## src/rtl/alu_op_sequencer.sv

```systemverilog
// Execute-stage sequencer for MCU51 ALU instructions: fetches the source operand
// (immediate, direct or @Ri), drives the external ALU, then writes ACC or RAM and PSW flags.
module alu_op_sequencer #(
    parameter int RAM_AW = 7
) (
    input  logic              clk,
    input  logic              rst_n,
    input  logic              op_valid,
    output logic              op_ready,
    input  logic [3:0]        op_code,
    input  logic [1:0]        op_mode,
    input  logic              op_dst,
    input  logic [7:0]        op_arg,
    input  logic [7:0]        acc,
    input  logic              cy,
    output logic [RAM_AW-1:0] ram_addr,
    output logic              ram_re,
    input  logic [7:0]        ram_rdata,
    output logic              ram_we,
    output logic [7:0]        ram_wdata,
    output logic [3:0]        alu_code,
    output logic [7:0]        alu_a,
    output logic [7:0]        alu_b,
    output logic              alu_ci,
    input  logic [7:0]        alu_result,
    input  logic              alu_carry,
    input  logic              alu_ac,
    output logic              acc_we,
    output logic [7:0]        acc_wdata,
    output logic              psw_we,
    output logic              psw_cy,
    output logic              psw_ac,
    output logic              done,
    output logic              err
);

    typedef enum logic [2:0] {
        S_IDLE, S_PTR_RD, S_PTR_WAIT, S_OPD_RD, S_OPD_WAIT, S_EXEC, S_WB, S_ERR
    } state_t;

    localparam logic [3:0] C_INC  = 4'b0000;
    localparam logic [3:0] C_DEC  = 4'b0001;
    localparam logic [3:0] C_ADD  = 4'b0010;
    localparam logic [3:0] C_ADDC = 4'b0011;
    localparam logic [3:0] C_SUBB = 4'b1001;

    state_t             state_q, state_d;
    logic [3:0]         code_q, code_d;
    logic [1:0]         mode_q, mode_d;
    logic               dst_q, dst_d;
    logic [RAM_AW-1:0]  addr_q, addr_d;
    logic [7:0]         opnd_q, opnd_d;
    logic [7:0]         res_q, res_d;
    logic               carry_q, carry_d;
    logic               ac_q, ac_d;

    logic code_ok;
    logic legal;

    always_comb begin
        case (op_code)
            4'd0, 4'd1, 4'd2, 4'd3, 4'd4, 4'd5, 4'd6, 4'd9: code_ok = 1'b1;
            default:                                         code_ok = 1'b0;
        endcase
        legal = code_ok
             && !(op_mode == 2'b11 && op_code != C_INC && op_code != C_DEC)
             && !(op_dst && (op_mode == 2'b00 || op_mode == 2'b11));
    end

    always_comb begin
        state_d = state_q;
        code_d  = code_q;
        mode_d  = mode_q;
        dst_d   = dst_q;
        addr_d  = addr_q;
        opnd_d  = opnd_q;
        res_d   = res_q;
        carry_d = carry_q;
        ac_d    = ac_q;
        case (state_q)
            S_IDLE: begin
                if (op_valid) begin
                    code_d = op_code;
                    mode_d = op_mode;
                    dst_d  = op_dst;
                    opnd_d = op_arg;
                    // Direct address or Ri address; both are consumed through addr_q.
                    addr_d = op_arg[RAM_AW-1:0];
                    if (!legal)
                        state_d = S_ERR;
                    else if (op_mode == 2'b01)
                        state_d = S_OPD_RD;
                    else if (op_mode == 2'b10)
                        state_d = S_PTR_RD;
                    else
                        state_d = S_EXEC;
                end
            end
            S_PTR_RD:   state_d = S_PTR_WAIT;
            S_PTR_WAIT: begin
                addr_d  = ram_rdata[RAM_AW-1:0];
                state_d = S_OPD_RD;
            end
            S_OPD_RD:   state_d = S_OPD_WAIT;
            S_OPD_WAIT: begin
                opnd_d  = ram_rdata;
                state_d = S_EXEC;
            end
            S_EXEC: begin
                res_d   = alu_result;
                carry_d = alu_carry;
                ac_d    = alu_ac;
                state_d = S_WB;
            end
            S_WB:    state_d = S_IDLE;
            S_ERR:   state_d = S_IDLE;
            default: state_d = S_IDLE;
        endcase
    end

    always_ff @(posedge clk or negedge rst_n) begin
        if (!rst_n) begin
            state_q <= S_IDLE;
            code_q  <= '0;
            mode_q  <= '0;
            dst_q   <= 1'b0;
            addr_q  <= '0;
            opnd_q  <= '0;
            res_q   <= '0;
            carry_q <= 1'b0;
            ac_q    <= 1'b0;
        end else begin
            state_q <= state_d;
            code_q  <= code_d;
            mode_q  <= mode_d;
            dst_q   <= dst_d;
            addr_q  <= addr_d;
            opnd_q  <= opnd_d;
            res_q   <= res_d;
            carry_q <= carry_d;
            ac_q    <= ac_d;
        end
    end

    // Outputs decode only from registered state, so reset clears them immediately.
    always_comb begin
        op_ready  = (state_q == S_IDLE);
        ram_addr  = '0;
        ram_re    = 1'b0;
        ram_we    = 1'b0;
        ram_wdata = '0;
        alu_code  = '0;
        alu_a     = '0;
        alu_b     = '0;
        alu_ci    = 1'b0;
        acc_we    = 1'b0;
        acc_wdata = '0;
        psw_we    = 1'b0;
        psw_cy    = 1'b0;
        psw_ac    = 1'b0;
        done      = 1'b0;
        err       = 1'b0;
        case (state_q)
            S_PTR_RD, S_OPD_RD: begin
                ram_re   = 1'b1;
                ram_addr = addr_q;
            end
            S_EXEC: begin
                alu_code = code_q;
                alu_ci   = (code_q == C_ADDC || code_q == C_SUBB) ? cy : 1'b0;
                if (code_q == C_INC || code_q == C_DEC) begin
                    alu_a = (mode_q == 2'b11) ? acc : opnd_q;
                end else begin
                    alu_a = acc;
                    alu_b = opnd_q;
                end
            end
            S_WB: begin
                done = 1'b1;
                if (dst_q) begin
                    ram_we    = 1'b1;
                    ram_addr  = addr_q;
                    ram_wdata = res_q;
                end else begin
                    acc_we    = 1'b1;
                    acc_wdata = res_q;
                end
                if (code_q == C_ADD || code_q == C_ADDC) begin
                    psw_we = 1'b1;
                    psw_cy = carry_q;
                    psw_ac = ac_q;
                end else if (code_q == C_SUBB) begin
                    // ALU reports no-borrow; PSW stores borrow.
                    psw_we = 1'b1;
                    psw_cy = ~carry_q;
                    psw_ac = ~ac_q;
                end
            end
            S_ERR:   err = 1'b1;
            default: ;
        endcase
    end

endmodule
```

## config.mk

```make
export PLATFORM = ihp-sg13g2
export DESIGN_NAME = alu_op_sequencer
export DESIGN_NICKNAME = d
export VERILOG_FILES = /design/src/rtl/alu_op_sequencer.sv
export SDC_FILE = /design/constraint.sdc
export NUM_CORES = 1
export LEC_CHECK = 0
export BUFFER_PORTS_ARGS = -buffer_cell sg13g2_buf_2
export CORE_MARGIN = 20
export CORE_UTILIZATION = 53
export DETAILED_ROUTE_END_ITERATION = 8
export GPL_ROUTABILITY_DRIVEN = 0
export PLACE_DENSITY_LB_ADDON = 0.15
export SETUP_SLACK_MARGIN = 0.02
export SLEW_MARGIN = 10
export SYNTH_ARGS = -nofsm -noshare
export SYNTH_HDL_FRONTEND = slang
export SYNTH_SLANG_ARGS = --single-unit
```

## constraint.sdc

```tcl
create_clock -name clk -period 1.8 [get_ports clk]
set_input_delay 0.18 -clock clk [delete_from_list [all_inputs] [get_ports clk]]
set_output_delay 0.18 -clock clk [all_outputs]
set_load 0.05 [all_outputs]
```

==> reports/summary.txt, run 1 <==
Status -> finished clean
Core Area -> 6630 um^2
Number of global-route vias before repair -> 1837
Longest Clk Path Bufs -> 2
Worst VDD drop -> 9950 uV
Final Skew -> 0.00273 ns
Clock latency on the worst-skew pair -> 0.23 ns
Synth warnings -> 1
R2R setup slack -> 0.50 ns
Worst Reg-to-Reg Cells -> 5
Effective utilization at floorplan -> 56.1%
Largest net degree at the start of global routing -> 9
Yosys top cell by area -> dfrbpq_1
Worst-path maximum fanout -> 7
CP Launch Type -> register
Post-synth design cell area -> 3720 um^2
Number of gates resized after cts -> 0
Placed Cells -> 298
Critical Path Slowest Stage Cell -> dfrbpq_1
Cells after Synth -> 194
R2R Path Start -> state_q[0]$_DFFE_PN0P_
GRT overflow -> 0
#FFs+latches synth -> 35
Fmax -> 0.613 GHz
# hold bufs at CTS -> 0
# setup viols final -> 0
Post-CTS setup buffer count -> 0
Share of layout cells above drive strength 1 -> 36.5%
P_sw -> 0.00128 W
DR iter-0 viols -> 48
WL final -> 8340 um
Clock buffer count from CTS -> 9
Post-DP Area -> 4600 um^2
Clock power share -> 9.7%
Final non-filler cell total -> 312
Final instance area -> 4760 um^2
I/O Buffers -> 97
Chip height -> 124 um
Top cells by area, synth -> dfrbpq_1 46%, mux2_1 27%, and2_1 10%, nor2b_1 1.7%, buf_8 1.3%
CP bufs+invs -> 3
Clock slew at reported path FFs -> 0.04 ns
CTS sink cnt -> 35
Tapcell count -> 0
Final Max Slew Viols -> 0
Synth-to-layout area growth -> 28.0%
Die Width -> 124 um
Final ANT Viol Nets -> 0
Switching share of power -> 33.4%
# H-tree levels -> 3
Critical Path, Cell by Cell -> nor2b_1 > and2_1 > buf_1 > buf_1 > and2_1 > buf_2
CP delay by family, top -> simple AND/OR/NAND/NOR gates
Vias per std cell -> 5.44
RSZ-0062 raised after global routing -> no
Global-route wire length before repair -> 12800 um
Final Hold Viols -> 0
Ant diodes -> 0
GRT Total Usage -> 7.68%
Critical path class -> register to output pin
Reg-to-reg endpoint -> res_q[5]$_DFFE_PN0P_
Crit. End Element -> output pin
DRT Pass-1 Iters -> 4
DIE AREA -> 15300 um^2
Initial antenna violation count -> 0
Slowest cell delay on critical path -> 0.25 ns
Logic pwr share -> 43.4%
Final total negative setup slack -> 0 ns
Synth Flop Type -> dfrbpq_1
Seq/Total Area, Yosys -> 46.1%
Count leader, synth -> mux2_1
Area fraction of the dominant cell type after synthesis -> 46.1%
PD cells -> 802 nW/um^2
P_leak -> 152 nW
CP startpoint -> state_q[0]$_DFFE_PN0P_
Crit share post-route -> 90.6%
Final Power -> 0.00381 W
Wire per inst -> 26.7 um
Relative slew slack -> 89.2%
WP data required -> 1.62 ns
Internal power -> 0.00254 W
Rows -> 21
Top Ports -> 98
Max-fanout violation count -> 0
Final net count -> 354
DRC -> 0
Hpwl dp -> 7000 um
Synth top cells by count -> 55 x mux2_1, 43 x and2_1, 35 x dfrbpq_1
Root buffer cell -> buf_4
Arr. time, crit path -> 1.45 ns
Syn nets -> 239
Count of cell types in the netlist -> 26
CTS tree -> done
Final Critical Period -> 1.63 ns
Mapped Avg Cell Area -> 19.2 um^2
Sequential Power Share -> 46.9%
Min-Delay Path Class -> primary input to asynchronous set/reset pin
Via count of the routed design -> 1696
Max Cap Violations -> 0
Worst-Margin Slew -> 0.271 ns
logic make-up (layout without fill, tap and decap cells):
| group | count (synthesis) | count (layout) | share of synthesized area (%) |
|---|---|---|---|
| AO/OA/AOI/OAI | 11 | 11 | 3.07 |
| XOR/XNOR | 2 | 2 | 0.781 |
| buffers and inverters | 12 | 130 | 3.47 |
| flip-flops | 35 | 35 | 46.1 |
| multiplexers | 55 | 55 | 26.8 |
| AND/OR/NAND/NOR | 79 | 79 | 19.7 |
worst max path at each step:
stage / cells past startpoint / end
6_report: 6 / alu_a[2]
3_3_place_gp: 6 / alu_a[5]
3_5_place_dp: 6 / alu_a[2]
4_1_cts: 6 / alu_a[2]
2_1_floorplan: 4 / code_q[3]$_DFFE_PN0P_
5_1_grt: 6 / alu_a[2]
power groups by stage:
| stage | Sequential [W] | Combinational (W) | Clock, W |
|---|---|---|---|
| 2_1_floorplan | 0.00174 | 0.00134 | 0 |
| 6_report | 0.00179 | 0.00166 | 0.000371 |
| 4_1_cts | 0.00179 | 0.00167 | 0.000378 |
| 3_5_place_dp | 0.00180 | 0.00167 | 0 |
| 3_3_place_gp | 0.00179 | 0.00165 | 0 |
| 5_1_grt | 0.00183 | 0.00177 | 0.000415 |
cell type report:
| class | count | area [um^2] |
|---|---|---|
| flip-flops and latches | 35 | 1710 |
| multi-input cells | 147 | 1870 |
| clock inverters | 5 | 27.2 |
| inverters | 4 | 21.8 |
| fillers | 308 | 1870 |
| clock buffers | 9 | 131 |
| repair buffers | 112 | 989 |
cells in the final DEF, fill, tap and decap left out:
master,instances
and2_1,43
or2_1,1
buf_1,15
buf_4,9
o21ai_1,4
dfrbpq_1,35
inv_1,9
a221oi_1,2
xor2_1,1
mux2_1,55
buf_2,97
nor3_1,5
nor2_1,4
nand2_1,5
and3_1,1
nand2b_1,1
xnor2_1,1
nor2b_1,7
nor4_1,1
a21oi_1,4
nor2_2,4
a21o_1,1
and4_1,1
nand2_2,4
nand3b_1,2
metrics by stage:
stage / setup WS, ns / utilization (%) / hold slack (ns)
global placement: 0.484 / 69.4 / 0.307
global route: 0.0428 / 71.8 / 0.0960
floorplan: 0.407 / - / 0.277
CTS: 0.151 / 71.8 / 0.106
finish: 0.168 / 71.8 / 0.114
detailed placement: 0.401 / 69.4 / 0.310
layer usage:
metal | wire length [um] | track usage (%) | part of all wire, %
Metal5 | 0 | 0 | 0
Metal4 | 49 | 0 | 0.59
Metal3 | 3950 | 12.5 | 47
Metal2 | 4340 | 19.0 | 52
sequential cells by signal (all words and copies together), names as in the netlist:
name	flops
code_q	4
ac_q	1
addr_q	7
res_q	8
carry_q	1
state_q	3
mode_q	2
opnd_q	8
dst_q	1
Power figures use the tool's default switching activity.
==> run 2: changes to the inputs <==
==> constraint.sdc (replaced) <==
create_clock -name clk -period 1.8 [get_ports clk]
set_input_delay 0.36 -clock clk [delete_from_list [all_inputs] [get_ports clk]]
set_output_delay 0.36 -clock clk [all_outputs]
set_load 0.05 [all_outputs]
==> run 2 against run 1 <==
  * Critical path depth fell by 1
  * Critical endpoint is now alu_ci
  * Sequential cell count is the same
  * Final area rose by 0.65%
  * Clock skew is essentially flat
  * Global-route usage decreased by 0.35 points
  * Count of clock-buffer cells in the layout stayed put
  * Maximum frequency is essentially flat
  * First-iteration DRC count is 17% higher
  * Sequential power hardly changed
  * Die area is the same
  * Sequential share of layout area shrank 0.23 points
  * Worst hold slack better by 0.21 ns
==> reports/summary.txt, run 2 (same netlist as run 1, synthesis figures left out) <==
P_leak -> 148 nW
Relative slew slack -> 90.8%
PD cells -> 801 nW/um^2
Largest net degree at the start of global routing -> 9
Final net count -> 357
GRT overflow -> 0
Ant diodes -> 0
Arr. time, crit path -> 1.27 ns
RSZ-0062 raised after global routing -> no
I/O Buffers -> 97
DRT Pass-1 Iters -> 4
Clock buffer count from CTS -> 9
Final total negative setup slack -> 0 ns
Fmax -> 0.613 GHz
Global-route wire length before repair -> 12300 um
Commonest cells after routing, fill and taps aside -> 97 x buf_2, 55 x mux2_1, 42 x and2_1
DRC -> 0
Min-Delay Path Class -> register to register
# setup viols final -> 0
DR iter-0 viols -> 56
# H-tree levels -> 3
Worst-path maximum fanout -> 8
Chip height -> 124 um
Metal3 wire length -> 3920 um
Fillers -> 315
Root buffer cell -> buf_4
Worst-Margin Slew -> 0.231 ns
GRT Total Usage -> 7.33%
Hold Path Depth -> 1
Synth-to-layout area growth -> 28.8%
Share of layout cells above drive strength 1 -> 36.8%
CTS sink cnt -> 35
Rows -> 21
Clock latency on the worst-skew pair -> 0.22 ns
Number of global-route vias before repair -> 1879
Tapcell count -> 0
Reg-to-reg endpoint -> res_q[1]$_DFFE_PN0P_
Effective utilization at floorplan -> 56.1%
Critical path class -> register to output pin
Max Cap Violations -> 0
Initial antenna violation count -> 0
Die Width -> 124 um
Via count of the routed design -> 1693
Vias per std cell -> 5.37
Wl on Metal2 -> 4160 um
R2R Path Start -> state_q[0]$_DFFE_PN0P_
Post-DP Area -> 4600 um^2
Crit. End Element -> output pin
WL Metal4 -> 75 um
DIE AREA -> 15300 um^2
Final Hold Viols -> 0
Worst Reg-to-Reg Cells -> 4
Hold Path End -> mode_q[1]$_DFFE_PN0P_
Status -> finished clean
CTS tree -> done
Hold Startpoint -> mode_q[1]$_DFFE_PN0P_
Core Area -> 6630 um^2
Biggest regs -> opnd_q (8), res_q (8), addr_q (7)
Final Max Slew Viols -> 0
Final Skew -> 0.00316 ns
# hold bufs at CTS -> 0
Worst VDD drop -> 4500 uV
WP data required -> 1.44 ns
Top Ports -> 98
Longest Clk Path Bufs -> 2
Layout Utilization -> 72.2%
R2R setup slack -> 0.69 ns
Wire per inst -> 25.9 um
CP Launch Type -> register
WL final -> 8150 um
Final instance area -> 4790 um^2
Max-fanout violation count -> 0
Hpwl dp -> 6850 um
Clock slew at reported path FFs -> 0.04 ns
Most common cell after layout, fill and taps aside -> buf_2
Crit share post-route -> 90.6%
Final Critical Period -> 1.63 ns
Final ANT Viol Nets -> 0
==> run 2: final cells by class <==
type	instances	area (um^2)	share of cell area (%)
timing repair buffer	115	1020	21.3
clock buffer	9	131	2.73
clock inverter	5	27.2	0.568
inverter	4	21.8	0.455
sequential	35	1710	35.8
multi-input combinational	147	1880	39.2
==> run 2: power by group <==
part | total [W] | internal, W | switching [W]
combinational | 0.00168 | 0.000764 | 0.000914
clock | 0.000368 | 0.000191 | 0.000177
sequential | 0.00179 | 0.00160 | 0.000189
==> run 2: how the worst max path moves through the flow <==
stage / from / endpoint / slack (ns) / cells after the start
6_report: state_q[0]$_DFFE_PN0P_ / alu_ci / 0.17 / 5
5_1_grt: state_q[0]$_DFFE_PN0P_ / acc_wdata[2] / 0.05 / 6
4_1_cts: state_q[0]$_DFFE_PN0P_ / alu_a[5] / 0.11 / 5
3_5_place_dp: state_q[0]$_DFFE_PN0P_ / alu_a[5] / 0.35 / 5
3_3_place_gp: state_q[0]$_DFFE_PN0P_ / alu_a[1] / 0.36 / 5
2_1_floorplan: state_q[2]$_DFFE_PN0P_ / ram_addr[0] / 0.30 / 7
==> run 2: repair_timing <==
action | 4_1_cts | 5_1_grt
setup buffers | 0 | 3
resized for setup | 0 | 1
setup endpoints to repair | 0 | 3
==> run 2: worst max-delay path, stage by stage, from the launching register on <==
cell	delay (ns)
dfrbpq_1	0.26
nor2b_1	0.19
and2_2	0.19
and2_1	0.12
and4_1	0.15
buf_2	0.14
==> run 2: routing by layer <==
metal,up-vias,track usage (%),share of wire (%)
Metal1,932,-,-
Metal5,-,0,0
Metal3,16,12.7,48
Metal2,745,17.2,51
Metal4,0,0,0.92
==> run 2: per-stage QoR <==
stage / cells / power (W) / hold WS, ns / worst slack [ns]
2_1_floorplan: 194 / 0.00308 / 0.298 / 0.301
3_3_place_gp: 298 / 0.00345 / 0.308 / 0.365
3_5_place_dp: 298 / 0.00348 / 0.311 / 0.354
4_1_cts: 312 / 0.00385 / 0.320 / 0.111
5_1_grt: 315 / 0.00403 / 0.308 / 0.0473
6_report: 315 / 0.00384 / 0.322 / 0.170
==> run 3: changes to the inputs <==
--- a/config.mk
+++ b/config.mk
@@ -10,7 +10,9 @@
 export CORE_UTILIZATION = 53
 export DETAILED_ROUTE_END_ITERATION = 8
 export GPL_ROUTABILITY_DRIVEN = 0
+export GPL_TIMING_DRIVEN = 0
 export PLACE_DENSITY_LB_ADDON = 0.15
+export RECOVER_POWER = 25
 export SETUP_SLACK_MARGIN = 0.02
 export SLEW_MARGIN = 10
 export SYNTH_ARGS = -nofsm -noshare
==> run 3 against run 2 <==
  * Routed wire length increased by 5.4%
  * Sequential cell count is the same
  * Die area unchanged
  * Largest cell class unchanged
  * Critical path depth unchanged
  * Combinational power increased by 11%
  * Cell count is 1.6% higher
  * Count of clock-buffer cells in the layout unchanged
  * Global-route usage up 0.32 points
  * Via count up 0.59%
==> reports/summary.txt, run 3 (same netlist as run 1, synthesis figures left out) <==
Worst-Margin Slew -> 0.299 ns
RSZ-0062 raised after global routing -> no
Clock latency on the worst-skew pair -> 0.23 ns
P_sw -> 0.00132 W
Die Width -> 124 um
Share of layout cells above drive strength 1 -> 37.5%
Wire per inst -> 26.8 um
Arr. time, crit path -> 1.30 ns
Final Hold Viols -> 0
GRT Total Usage -> 7.65%
Clock buffer count from CTS -> 9
Rows -> 21
Worst-path maximum fanout -> 8
Internal power -> 0.00270 W
Root buffer cell -> buf_4
WP data required -> 1.44 ns
Max Cap Violations -> 0
Via count of the routed design -> 1703
Crit. End Element -> output pin
Final ANT Viol Nets -> 0
Initial antenna violation count -> 0
Number of global-route vias before repair -> 1903
# setup viols final -> 0
Relative slew slack -> 88.1%
Biggest regs -> opnd_q (8), res_q (8), addr_q (7)
# H-tree levels -> 3
Most common cell after layout, fill and taps aside -> buf_2
Logic pwr share -> 46.2%
CTS sink cnt -> 35
Final net count -> 362
Final Max Slew Viols -> 0
Crit share post-route -> 92.5%
PD cells -> 811 nW/um^2
Sequential Power Share -> 44.4%
CP startpoint -> code_q[2]$_DFFE_PN0P_
Final non-filler cell total -> 320
Clock slew at reported path FFs -> 0.04 ns
Core Area -> 6630 um^2
Chip height -> 124 um
Hpwl dp -> 6940 um
Status -> finished clean
Ant diodes -> 0
Commonest cells after routing, fill and taps aside -> 92 x buf_2, 55 x mux2_1, 43 x and2_1
CP Launch Type -> register
DIE AREA -> 15300 um^2
Worst VDD drop -> 6500 uV
Effective utilization at floorplan -> 56.1%
Critical path class -> register to output pin
WL final -> 8590 um
Hold_ws -> 0.318 ns
I/O Buffers -> 97
Vias per std cell -> 5.32
Switching share of power -> 32.9%
Longest Clk Path Bufs -> 2
Hold Startpoint -> addr_q[2]$_DFFE_PN0P_
Clock power share -> 9.5%
Post-route setup slack -> 0.135 ns
CTS tree -> done
Placed Cells -> 304
R2R Path Start -> state_q[0]$_DFFE_PN0P_
Final Critical Period -> 1.66 ns
P_leak -> 143 nW
Synth-to-layout area growth -> 33.3%
Tapcell count -> 0
Final total negative setup slack -> 0 ns
Largest net degree at the start of global routing -> 9
Fmax -> 0.601 GHz
DRT Pass-1 Iters -> 4
Top Ports -> 98
Max-fanout violation count -> 0
# hold bufs at CTS -> 0
Final Skew -> 0.00208 ns
DR iter-0 viols -> 82
DRC -> 0
GRT overflow -> 0
Pre-CTS setup slack -> 0.173 ns
Min-Delay Path Class -> register to register
Global-route wire length before repair -> 12600 um
run 3: layout make-up:
class	count	area, um^2
buffer	8	105
clock inverter	5	27.2
multi-input combinational	147	1870
clock buffer	9	131
sequential	35	1710
fill	306	1670
timing repair buffer	112	1090
inverter	4	21.8
run 3: final timing paths:
kind,to,slack [ns],cells past startpoint
worst min-delay path,addr_q[2]$_DFFE_PN0P_,0.32,1
worst max register to register,res_q[6]$_DFFE_PN0P_,0.59,5
max in group asynchronous,res_q[6]$_DFFE_PN0P_,0.70,4
min in group asynchronous,res_q[5]$_DFFE_PN0P_,0.55,2
worst min register to register,addr_q[2]$_DFFE_PN0P_,0.32,1
worst max-delay path,alu_a[3],0.14,5
run 3: layer usage:
| metal | routed length, um | global-route usage (%) | up-vias |
|---|---|---|---|
| Metal5 | 0 | 0 | - |
| Metal3 | 4220 | 13.8 | 2 |
| Metal2 | 4370 | 17.2 | 764 |
| Metal1 | - | - | 937 |
| Metal4 | 2 | 0 | 0 |
run 3: critical path: stages (launching register included):
cell and delay (ns):
dfrbpq_1 0.22, nor3_1 0.21, nand2_2 0.24, mux2_1 0.18, and2_1 0.09, buf_2 0.14
run 3: through the flow:
step                      util, %  power (W)  instance area [um^2]
final                        74.8    0.00402                  4960
after global routing         74.8    0.00421                  4960
after CTS                    73.3    0.00395                  4860
after detailed placement     70.8    0.00356                  4690
after global placement       69.3    0.00349                  4600
after floorplan                 -    0.00308                  3720
run 3: power by group through the flow:
stage          clock (W)  combinational (W)  sequential (W)
6_report        0.000381            0.00186         0.00178
5_1_grt         0.000418            0.00197         0.00182
4_1_cts         0.000389            0.00177         0.00179
3_5_place_dp           0            0.00175         0.00180
3_3_place_gp           0            0.00170         0.00179
2_1_floorplan          0            0.00134         0.00174
run 3: repair_timing:
item / 4_1_cts / 5_1_grt
pin swaps: 0 / 3
gates resized for setup: 4 / 15
endpoints found under the setup margin: 22 / 38
cloned: 0 / 0
setup buffers: 0 / 2
